===== config.mk =====
export PLATFORM = ihp-sg13g2
export DESIGN_NAME = somador_serial
export DESIGN_NICKNAME = d
export VERILOG_FILES = /design/src/rtl/somador_pkg.sv /design/src/rtl/somador_digit.sv /design/src/rtl/somador_serial.sv
export SDC_FILE = /design/constraint.sdc
export NUM_CORES = 1
export LEC_CHECK = 0
export ABC_AREA = 0
export BUFFER_PORTS_ARGS = -buffer_cell sg13g2_buf_2
export CAP_MARGIN = 20
export CORE_AREA = 18 18 100 163
export DETAILED_ROUTE_END_ITERATION = 8
export DIE_AREA = 0 0 118 181
export GPL_TIMING_DRIVEN = 1
export PLACE_DENSITY = 0.76
export SYNTH_ARGS = -nofsm -noshare
export SYNTH_HDL_FRONTEND = slang
export SYNTH_HIERARCHICAL = 1
export SYNTH_SLANG_ARGS = --single-unit

===== constraint.sdc =====
create_clock -name clk -period 1.1 [get_ports clk]
set_clock_uncertainty 0.15 [all_clocks]
set_input_delay 0.22 -clock clk [delete_from_list [all_inputs] [get_ports clk]]
set_output_delay 0.22 -clock clk [all_outputs]
set_load 0.03 [all_outputs]

===== src/rtl/somador_pkg.sv =====
// somador_pkg: mode encodings, FSM states and saturation helper shared by the serial adder
package somador_pkg;

  localparam logic MODE_ADD = 1'b0;
  localparam logic MODE_SUB = 1'b1;

  typedef enum logic [1:0] {IDLE, RUN, HOLD} state_e;

  // Signed saturation limit for a w-bit result (w <= 64): most negative when neg, else most positive
  function automatic logic [63:0] sat_value(input int w, input logic neg);
    logic [63:0] m;
    m = 64'd1 << (w - 1);
    return neg ? m : m - 64'd1;
  endfunction

endpackage


===== src/rtl/somador_digit.sv =====
// somador_digit: combinational DIGIT-bit adder slice, also exposing the carry into its top bit
module somador_digit #(
  parameter int DIGIT = 4
) (
  input  logic [DIGIT-1:0] x,
  input  logic [DIGIT-1:0] y,
  input  logic             cin,
  output logic [DIGIT-1:0] sum,
  output logic             cout,
  output logic             c_top
);

  logic [DIGIT:0] t;

  assign t     = {1'b0, x} + {1'b0, y} + {{DIGIT{1'b0}}, cin};
  assign sum   = t[DIGIT-1:0];
  assign cout  = t[DIGIT];
  // sum bit = x ^ y ^ carry-in, so the carry into the top bit falls out of the sum
  assign c_top = x[DIGIT-1] ^ y[DIGIT-1] ^ sum[DIGIT-1];

endmodule


===== src/rtl/somador_serial.sv =====
// somador_serial: digit-serial add/subtract with valid/ready handshakes; SOMADOR_SERIAL_SAT_EN enables signed saturation
module somador_serial
  import somador_pkg::*;
#(
  parameter int WIDTH = 16,
  parameter int DIGIT = 4
) (
  input  logic             clk,
  input  logic             rst_n,
  input  logic             in_valid,
  output logic             in_ready,
  input  logic [WIDTH-1:0] a,
  input  logic [WIDTH-1:0] b,
  input  logic             ci,
  input  logic             mode,
  output logic             out_valid,
  input  logic             out_ready,
  output logic [WIDTH-1:0] s,
  output logic             co,
  output logic             v
);

  localparam int NDIG = WIDTH / DIGIT;
  localparam int CW   = NDIG > 1 ? $clog2(NDIG) : 1;

  state_e           state_q, state_d;
  logic [WIDTH-1:0] a_q, a_d, b_q, b_d, r_q, r_d, s_q, s_d;
  logic [CW-1:0]    cnt_q, cnt_d;
  logic             carry_q, carry_d, mode_q, mode_d, co_q, co_d, v_q, v_d;
  logic [DIGIT-1:0] sum;
  logic             cout, ctop, ovf;

  somador_digit #(.DIGIT(DIGIT)) u_digit (
    .x     (a_q[DIGIT-1:0]),
    .y     (b_q[DIGIT-1:0]),
    .cin   (carry_q),
    .sum   (sum),
    .cout  (cout),
    .c_top (ctop)
  );

  // Signed overflow: carry into the MSB differs from carry out of it
  assign ovf = cout ^ ctop;
  assign s   = s_q;
  assign co  = co_q;
  assign v   = v_q;

  // Next state: capture operands in IDLE, consume one digit per RUN cycle, publish result into HOLD
  always_comb begin
    state_d   = state_q;
    a_d       = a_q;
    b_d       = b_q;
    r_d       = r_q;
    s_d       = s_q;
    cnt_d     = cnt_q;
    carry_d   = carry_q;
    mode_d    = mode_q;
    co_d      = co_q;
    v_d       = v_q;
    in_ready  = state_q == IDLE;
    out_valid = state_q == HOLD;
    if (state_q == IDLE && in_valid) begin
      state_d = RUN;
      a_d     = a;
      b_d     = mode == MODE_SUB ? ~b : b;
      carry_d = mode == MODE_SUB ? ~ci : ci;
      mode_d  = mode;
      cnt_d   = '0;
    end else if (state_q == RUN) begin
      a_d     = a_q >> DIGIT;
      b_d     = b_q >> DIGIT;
      r_d     = WIDTH'({sum, r_q} >> DIGIT);
      carry_d = cout;
      cnt_d   = cnt_q + CW'(1);
      if (cnt_q == CW'(NDIG - 1)) begin
        state_d = HOLD;
        s_d     = r_d;
        co_d    = mode_q == MODE_SUB ? ~cout : cout;
        v_d     = ovf;
`ifdef SOMADOR_SERIAL_SAT_EN
        // On the last digit a_q[DIGIT-1] is still the original sign bit of a
        if (ovf) s_d = WIDTH'(sat_value(WIDTH, a_q[DIGIT-1]));
`endif
      end
    end else if (state_q == HOLD && out_ready) begin
      state_d = IDLE;
    end
  end

  // State and datapath registers; reset discards any operation in flight
  always_ff @(posedge clk or negedge rst_n) begin
    if (!rst_n) begin
      state_q <= IDLE;
      a_q     <= '0;
      b_q     <= '0;
      r_q     <= '0;
      s_q     <= '0;
      cnt_q   <= '0;
      carry_q <= 1'b0;
      mode_q  <= 1'b0;
      co_q    <= 1'b0;
      v_q     <= 1'b0;
    end else begin
      state_q <= state_d;
      a_q     <= a_d;
      b_q     <= b_d;
      r_q     <= r_d;
      s_q     <= s_d;
      cnt_q   <= cnt_d;
      carry_q <= carry_d;
      mode_q  <= mode_d;
      co_q    <= co_d;
      v_q     <= v_d;
    end
  end

endmodule


---- After elaboration in Yosys (flattened, before gate mapping) ----
Cells that the tools add are included.
storage, ports and cells
  output and inout bits ................... 20
  register bits after elaboration ......... 72
  input bits .............................. 38
  word-level logic and storage cells ...... 47
operators by class
  bitwise logic cells ..................... 7
  muxes and demuxes ....................... 15
  equality and inequality tests ........... 4
  reduce and logical (&&, ||, !) cells .... 8
  $add $sub $neg .......................... 3
operator list
  operator                                                          count
  16-bit two-way mux                                                5
  16-bit NOT                                                        1
  2-bit two-way mux                                                 6
  4-bit by 4-bit adder with 5-bit output                            1
  5-bit by 1-bit adder with 5-bit output                            1
  2-bit == test (second input constant)                             2
  1-bit two-way mux                                                 4
  2-bit AND reduction                                               2
  3-bit by 2-bit != test with 1-bit output (second input constant)  1
  1-bit NOT                                                         3
  3-bit AND reduction                                               1
  3-bit nonzero test                                                1
  1-bit bitwise XOR                                                 3
  2-bit by 1-bit adder with 2-bit output (second input constant)    1
  2-bit by 1-bit == test with 1-bit output (second input constant)  1
  1-bit logical AND                                                 2
  2-bit zero test                                                   1
  2-bit nonzero test                                                1

---- Depth between registers and ports, before layout ----
Gate-level depths: netlist of run 1.
  word-level depth ........................ 5
  depth in mapped cells ................... 7
  mapped depth without buffers ............ 7

---- By module ----
Netlist of run 1, hierarchy kept.
modules (own cells, without submodules)
  module          instances  area each (um^2)  cells each  seq. area each (um^2)
  somador_serial  1          5424.1            250         3331.2
  somador_digit   1          243.1             22          0.0

---- Worst setup path after synthesis of run 1 ----
OpenSTA, ideal clock, no wires.
  path type ............................... register -> register
  start ................................... register state_q[1]
  end ..................................... register cnt_q[0]
  data arrival time ....................... 932 ps
  setup time .............................. 119 ps
  required time ........................... 831 ps
  buffers on the path ..................... 1
  path slack .............................. -101 ps
  period minus slack after synthesis ...... 1201 ps
  cell stages (with the launch flop) ...... 5
  cells stage by stage .................... dfrbpq_1 -> nor2_1 -> a21oi_2 -> buf_2 -> a21o_1
on the way
  longest elaborated chain between the ends .. 3
  elaborated cells on any way between the ends .. 5
  classes of those cells .................. eq/ne (1); mux (1); reduce/logical (3)
RTL lines
  element                                                         RTL line               RTL
  start, declared                                                 somador_serial.sv:26   state_e state_q, state_d;
  start signal, assigned                                          somador_serial.sv:104  state_q <= state_d;
  2-bit zero test *                                               --
  named net in_ready                                              somador_serial.sv:11   output logic in_ready,
  1-bit logical AND *                                             somador_serial.sv:62   if (state_q == IDLE && in_valid) begin
  2-bit two-way mux / 2-bit nonzero test (equally long branches)  --
  end signal, assigned                                            somador_serial.sv:109  cnt_q <= cnt_d;
  end, declared                                                   somador_serial.sv:28   logic [CW-1:0] cnt_q, cnt_d;
Mark *: on every way through the listed nets, which the timed path passes. The rest lies on a longest branch.
A chain may end at the register's enable or synchronous reset.

---- Final worst setup path of run 1 ----
  start ................................... register carry_q
  end ..................................... register s_q[15] (netlist: s[15])
on the way
  longest elaborated chain between the ends .. 1
RTL lines
  element                                 RTL line               RTL
  start, declared                         somador_serial.sv:29   logic carry_q, carry_d, mode_q, mode_d, co_q, co_d, v_q, v_d;
  start signal, assigned                  somador_serial.sv:110  carry_q <= carry_d;
  5-bit by 1-bit adder with 5-bit output  somador_digit.sv:15    assign t = {1'b0, x} + {1'b0, y} + {{DIGIT{1'b0}}, cin};
  named net sum[3]                        somador_serial.sv:30   logic [DIGIT-1:0] sum;
  end signal, assigned                    somador_serial.sv:97   s_q <= '0;
  end signal, assigned                    somador_serial.sv:108  s_q <= s_d;
  end, declared                           somador_serial.sv:27   logic [WIDTH-1:0] a_q, a_d, b_q, b_d, r_q, r_d, s_q, s_d;
The timed path passes the listed nets, and every way through them passes these cells.

==> impl_metrics.csv, run 1 <==
group,metric,value,unit
sta,finalMaxSlewViolations,0,
layout,post-route-util,68.93,%
logic_synthesis,synth-compound-area-share,8.467,%
global_routing,grtUsagemetal2,19.72,%
placement,portBuffers,57,
logic_synthesis,syn_area,5668,um2
power_and_ir_drop,finalPower,6.599,mW
global_routing,gr-usage-metal4,0,%
sta,finalCritPeriodShare,108.1,%
power_and_ir_drop,switchingPower,0.9510,mW
layout,synthToLayoutAreaGrowth,42.54,%
global_routing,grt_max_degree,17,
layout,drive_gt1_share,36.55,%
power_and_ir_drop,comb_power_share,2.9,%
logic_synthesis,synth_top_area_cell,"dfrbpq_1",
clock_tree,clk_pin_slew,0.03,ns
routing,vias,2451,
placement,gp_congestion,0.4945,
logic_synthesis,yosysMostFrequentCell,"dfrbpq_1",
critical_path,arrival,1.21,ns
critical_path,startpoint_type,"flop",
routing,drt-metal2-wl,6507,um
placement,hpwl,7368,um
routing,drc,0,
job,cap_violations,0,
global_routing,grt_pass1_vias,2494,
global_routing,antenna_found_initial,0,
critical_path,worstSetupEndpointType,"flop",
critical_path,rrSetupSlack,-0.09,ns
clock_tree,clock_path_buffers,2,
critical_path,rr_endpoint,"s[15]$_DFFE_PN0P_",
power_and_ir_drop,powerDensity,816.8,nW/um2
power_and_ir_drop,swShare,14.41,%
sta,hold_ws,0.02562,ns
sta,worst_slew_pin_slew,0.2299,ns
sta,drv_fanout,1,
logic_synthesis,ys_warn_count,4,
routing,drt_iter0_markers,150,
floorplanning,pin_count,58,
power_and_ir_drop,intPower,5.648,mW
global_routing,top_usage_layer,"Metal2",
run_status,status,"complete, but fails checks",
clock_tree,cts.sinks,68,
hold_path,hp-class,"in2async",
sta,final-hold-violation-count,0,
critical_path,reg2reg_from,"carry_q$_DFFE_PN0P_",
logic_synthesis,synth_flop_cell,"dfrbpq_1",
logic_synthesis,synth_top_area_share,58.78,%
critical_path,cp.required,1.12,ns
layout,antennaDiodeCount,0,
routing,dr_wl_metal3,3871,um
power_and_ir_drop,power_frac_seq,50.5,%
global_routing,use_metal3,8.987,%
floorplanning,core_area,11720,um2
layout,nNetsFinal,463,
routing,wl_per_cell,24.32,um
sta,post-route-min-period,1.189,ns
sta,finalWorstSetupSlack,-0.08921,ns
floorplanning,start_util,48.36,%
routing,dr_wl_metal4,190,um
logic_synthesis,synthMuxAreaShare,9.605,%
clock_tree,numCtsBuffers,17,
sta,rsz0062_at_grt,"true",
power_and_ir_drop,peakVddDrop,8.900,mV
layout,multi_input_comb_area,2174,um2
logic_synthesis,ys_seq_elements,68,
global_routing,grt.overflow.total,0,
sta,clock.fmax,840.9,MHz
floorplanning,die-height,181,um
layout,nFillCells,481,
logic_synthesis,synth_xor_area_share,6.915,%
sta,setup_viol,24,
critical_path,reg2reg_depth,7,
logic_synthesis,ys_top_cells_by_count,"68 x dfrbpq_1, 52 x nand2_1, 30 x mux2_1",
floorplanning,dieArea,21360,um2
layout,regArea,3342,um2
clock_tree,cts_root_buf,"buf_8",
logic_synthesis,synth_comb_area_leader,"simple AND/OR/NAND/NOR gates",
logic_synthesis,syn_area_per_cell,20.84,um2
logic_synthesis,synth-seq-area-share,58.78,%
routing,drtAntennaViolNets,0,
routing,vias_per_cell,5.634,
floorplanning,taps,0,
run_status,violations,"max-fanout violations, negative setup slack",
routing,first_pass_iters,4,
logic_synthesis,synth_area_leaders,"dfrbpq_1 59%, mux2_1 9.6%, nand2_1 6.7%",
power_and_ir_drop,p_clk_share,46.6,%
clock_tree,htree_levels,4,
critical_path,worstPathMaxFanout,3,
placement,place_ws,-0.05388,ns
logic_synthesis,synth_cells,272,
global_routing,grt_pass1_wl,15900,um
clock_tree,cts_tree,"built",
global_routing,track_usage,6.852,%
clock_tree,insertion_delay,0.29,ns
floorplanning,rows,38,
logic_synthesis,yosys.area_share.simple,10.73,%
logic_synthesis,synth_cell_types,24,
logic_synthesis,synth_nets,310,
sta,relSlewSlack,90.83,%
floorplanning,die_w,118,um
sta,fin_setup_tns,-0.6303,ns
critical_path,crit_type,"reg2reg",
power_and_ir_drop,p_leak,313.4,nW
routing,wl,10580,um
[per-layer routing]
metal | part of all wire [%] | vias to the layer above
Metal1 | - | 1306
Metal2 | 61 | 1102
Metal3 | 37 | 41
Metal4 | 1.8 | 2
Metal5 | 0.10 | -
[cell families after synthesis]
logic type,after synthesis
flip-flops,68
AO/OA/AOI/OAI,46
XOR/XNOR,27
buffers and inverters,23
multiplexers,30
AND/OR/NAND/NOR,78
[power by group through the flow]
stage               clock network, mW  registers (mW)  logic (mW)
finish                           3.08            3.33       0.190
global route                     3.21            3.33       0.205
CTS                              3.09            3.33       0.188
detailed placement                  0            3.36       0.144
global placement                    0            3.36       0.141
floorplan                           0            3.36      0.0383
[worst max-delay path: stages, from the launching register on]
cell and delay [ns]:
dfrbpq_2 0.20, a21oi_2 0.07, or3_1 0.15, a21o_1 0.16, buf_2 0.10, inv_4 0.03, xnor2_1 0.10, mux2_1 0.11
[through the flow]
step / std cells / cell area (um2)
final: 435 / 8080
after detailed placement: 372 / 6468
after floorplan: 272 / 5685
after CTS: 427 / 7729
after global routing: 435 / 8080
after global placement: 371 / 6461
[flip-flops by register name (all words and copies together) (netlist names)]
name,cells
b_q,16
co,1
s,16
r_q,12
mode_q,1
v,1
state_q,2
cnt_q,2
a_q,16
carry_q,1
[worst max path at each step]
| stage | endpoint | cells past startpoint | from |
|---|---|---|---|
| after floorplan | s[0]$_DFFE_PN0P_ | 6 | state_q[0]$_DFFE_PN0P_ |
| after global placement | b_q[1]$_DFFE_PN0P_ | 6 | state_q[0]$_DFFE_PN0P_ |
| after detailed placement | carry_q$_DFFE_PN0P_ | 7 | b_q[0]$_DFFE_PN0P_ |
| after CTS | out_valid | 3 | state_q[1]$_DFFE_PN0P_ |
| after global routing | carry_q$_DFFE_PN0P_ | 7 | a_q[1]$_DFFE_PN0P_ |
| final | s[15]$_DFFE_PN0P_ | 7 | carry_q$_DFFE_PN0P_ |
[area by class of cell]
type	instances	area share, %
Sequential cell	68	41.37
Inverter	6	0.4716
Multi-Input combinational cell	181	26.90
Clock buffer	17	9.275
Clock inverter	12	0.8084
Timing Repair Buffer	151	21.18
[cell usage in the layout, fill, tap and decap left out]
master         instances
mux2_1                30
o21ai_1               13
buf_16                16
a21o_1                 2
nor2_1                 6
dlygate4sd3_1         21
nand2_2               35
nor2_2                 3
buf_8                 16
xnor2_1               14
and2_2                 1
inv_1                 17
xor2_1                13
and2_1                 1
and3_2                 1
or3_1                  1
buf_2                 67
a21oi_1                3
a22oi_1               25
nand3_1                8
nand2_1               17
buf_4                  8
a21oi_2                3
nand2b_1               3
buf_1                 40
inv_4                  1
dfrbpq_1              62
dfrbpq_2               6
nor2b_2                2
[repair_timing]
| item | in CTS | in global routing |
|---|---|---|
| pin swaps | 4 | 19 |
| endpoints found under the setup margin | 24 | 53 |
| endpoints found under the hold margin | 20 | 1 |
| resized for setup | 15 | 59 |
| hold buffers | 20 | 1 |
| setup buffers | 6 | 8 |
| cloned | 0 | 0 |
No activity file was read; power rests on OpenSTA's default activity.
==> run 2: changes to the inputs <==
--- a/config.mk
+++ b/config.mk
@@ -5,12 +5,11 @@
 export SDC_FILE = /design/constraint.sdc
 export NUM_CORES = 1
 export LEC_CHECK = 0
-export ABC_AREA = 0
-export BUFFER_PORTS_ARGS = -buffer_cell sg13g2_buf_2
 export CAP_MARGIN = 20
-export CORE_AREA = 18 18 100 163
+export CORE_AREA = 18 18 96 157
 export DETAILED_ROUTE_END_ITERATION = 8
-export DIE_AREA = 0 0 118 181
+export DIE_AREA = 0 0 114 175
+export DONT_BUFFER_PORTS = 1
 export GPL_TIMING_DRIVEN = 1
 export PLACE_DENSITY = 0.76
 export SYNTH_ARGS = -nofsm -noshare
==> run 2 against run 1 <==
The run ends with negative hold slack, max-fanout violations, negative setup slack unresolved; core utilization decreased by 1.1 points; worst setup slack got worse by 0.013 ns; cell area decreased by 11%; worst hold slack got worse by 0.19 ns; wire length decreased by 3.8%; cell count decreased by 11%; largest power group unchanged; highest routed layer is now Metal4.
==> impl_metrics.csv, run 2 (synthesis gave the netlist of run 1 again) <==
group,metric,value,unit
floorplanning,rows,36,
critical_path,cp_cell_sequence,"buf_2 -> nor2b_2 -> buf_8",
layout,final_cell_mix,"62 x dfrbpq_1, 52 x nand2_1, 38 x dlygate4sd3_1, 35 x buf_1, 30 x mux2_1",
clock_tree,numCtsBuffers,17,
critical_path,setup.worst_path.end,"out_valid",
floorplanning,die-height,175,um
routing,drc,0,
sta,clock.fmax,831.6,MHz
global_routing,grt.overflow.total,0,
power_and_ir_drop,powerDensity,741.9,nW/um2
sta,worst_slew_pin_slew,0.2483,ns
clock_tree,htree_levels,4,
critical_path,reg2reg_depth,7,
placement,portBuffers,0,
critical_path,critPathBufInv,2,
floorplanning,taps,0,
critical_path,crit_type,"reg2out",
layout,layout.cells.most_common,"dfrbpq_1",
floorplanning,dieArea,19950,um2
run_status,violations,"negative hold slack, max-fanout violations, negative setup slack",
global_routing,grt_pass1_wl,15500,um
sta,setup_viol,10,
critical_path,worstSetupEndpointType,"output port",
sta,finalMaxSlewViolations,0,
sta,finalCritPeriodShare,109.3,%
routing,vias_per_cell,5.824,
critical_path,critical_path.startpoint,"state_q[1]$_DFFE_PN0P_",
sta,drv_fanout,1,
floorplanning,pin_count,58,
critical_path,reg2reg_from,"carry_q$_DFFE_PN0P_",
critical_path,rr_endpoint,"carry_q$_DFFE_PN0P_",
sta,relSlewSlack,90.10,%
placement,gp_congestion,0.5068,
floorplanning,die_w,114,um
global_routing,grt_max_degree,69,
critical_path,arrival,0.83,ns
layout,nNetsFinal,411,
critical_path,path_delay_family,"flip-flops",
power_and_ir_drop,p_leak,274.2,nW
routing,wl_per_cell,26.36,um
clock_tree,clk_pin_slew,0.03,ns
sta,finalWorstSetupSlack,-0.1024,ns
routing,first_pass_iters,4,
clock_tree,insertion_delay,0.33,ns
sta,final-hold-violation-count,68,
critical_path,cp.depth,3,
routing,wl,10180,um
critical_path,worst_path_largest_cell_delay,0.20,ns
floorplanning,core_area,10580,um2
clock_tree,cts.sinks,68,
critical_path,cp.required,0.73,ns
routing,drtAntennaViolNets,0,
power_and_ir_drop,peakVddDrop,6.422,mV
critical_path,cp_slowest_cell,"dfrbpq_2",
layout,synthToLayoutAreaGrowth,26.70,%
sta,hold_ws,-0.1634,ns
layout,nFillCells,463,
sta,rsz0062_at_grt,"true",
layout,drive_gt1_share,15.03,%
placement,place_ws,-0.04274,ns
routing,drt_iter0_markers,125,
layout,antennaDiodeCount,0,
job,cap_violations,0,
critical_path,rrSetupSlack,-0.05,ns
hold_path,hp-class,"in2async",
clock_tree,cts_tree,"built",
sta,post-route-min-period,1.202,ns
placement,hpwl,6767,um
power_and_ir_drop,finalPower,5.328,mW
critical_path,startpoint_type,"flop",
global_routing,track_usage,7.271,%
critical_path,worstPathMaxFanout,4,
run_status,status,"complete, but fails checks",
routing,vias,2248,
global_routing,antenna_found_initial,0,
clock_tree,cts_root_buf,"buf_4",
clock_tree,clock_path_buffers,2,
floorplanning,start_util,53.57,%
global_routing,grt_pass1_vias,2283,
run 2: worst min-delay path by stage:
stage,start,endpoint,slack [ns]
4_1_cts,rst_n,b_q[10]$_DFFE_PN0P_,-0.16
2_1_floorplan,a_q[10]$_DFFE_PN0P_,a_q[10]$_DFFE_PN0P_,0.12
3_5_place_dp,b_q[8]$_DFFE_PN0P_,b_q[8]$_DFFE_PN0P_,0.13
6_report,rst_n,b_q[10]$_DFFE_PN0P_,-0.16
3_3_place_gp,a_q[7]$_DFFE_PN0P_,a_q[7]$_DFFE_PN0P_,0.13
5_1_grt,rst_n,b_q[10]$_DFFE_PN0P_,-0.19
run 2: repair_timing:
action	4_1_cts	5_1_grt
hold endpoints to repair	104	70
gates resized for setup	13	23
hold buffers	39	2
pin swaps	5	5
setup endpoints to repair	18	63
setup buffers	4	11
run 2: routing by layer:
| metal | global-route usage, % | wire, um | vias to the layer above |
|---|---|---|---|
| Metal1 | - | - | 1197 |
| Metal2 | 20.82 | 6297 | 1000 |
| Metal3 | 9.147 | 3594 | 51 |
| Metal4 | 0.2295 | 285 | 0 |
| Metal5 | 0 | 0 | - |
run 2: final cells by class:
cell class | count | area, um2 | area share (%)
timing repair buffer | 99 | 1288 | 17.94
sequential | 68 | 3342 | 46.54
clock inverter | 12 | 65.32 | 0.9095
clock buffer | 20 | 413.7 | 5.760
multi-input combinational | 181 | 2038 | 28.37
inverter | 6 | 34.47 | 0.4800
run 2: report_power, final:
part / internal [mW] / switching, mW
clock: 1.16 / 0.701
combinational: 0.101 / 0.0403
sequential: 3.33 / 0
run 2: worst reg2reg max path: stages (launching register included):
cell and delay, ns:
dfrbpq_2 0.19, a21oi_2 0.06, or3_1 0.14, a21o_1 0.15, a21oi_2 0.11, mux2_1 0.12, nand2_1 0.05, o21ai_1 0.04
run 2: stage by stage:
| step | TNS (ns) | hold slack (ns) | utilization [%] | instance area, um2 | instances |
|---|---|---|---|---|---|
| 2_1_floorplan | 0 | 0.1170 | - | 5685 | 272 |
| 3_3_place_gp | -0.009605 | 0.1262 | 54.41 | 5757 | 298 |
| 3_5_place_dp | -0.1257 | 0.1301 | 54.41 | 5757 | 298 |
| 4_1_cts | -0.7817 | -0.1600 | 65.64 | 6946 | 373 |
| 5_1_grt | -2.901 | -0.1880 | 67.87 | 7181 | 386 |
| 6_report | -0.2463 | -0.1634 | 67.87 | 7181 | 386 |
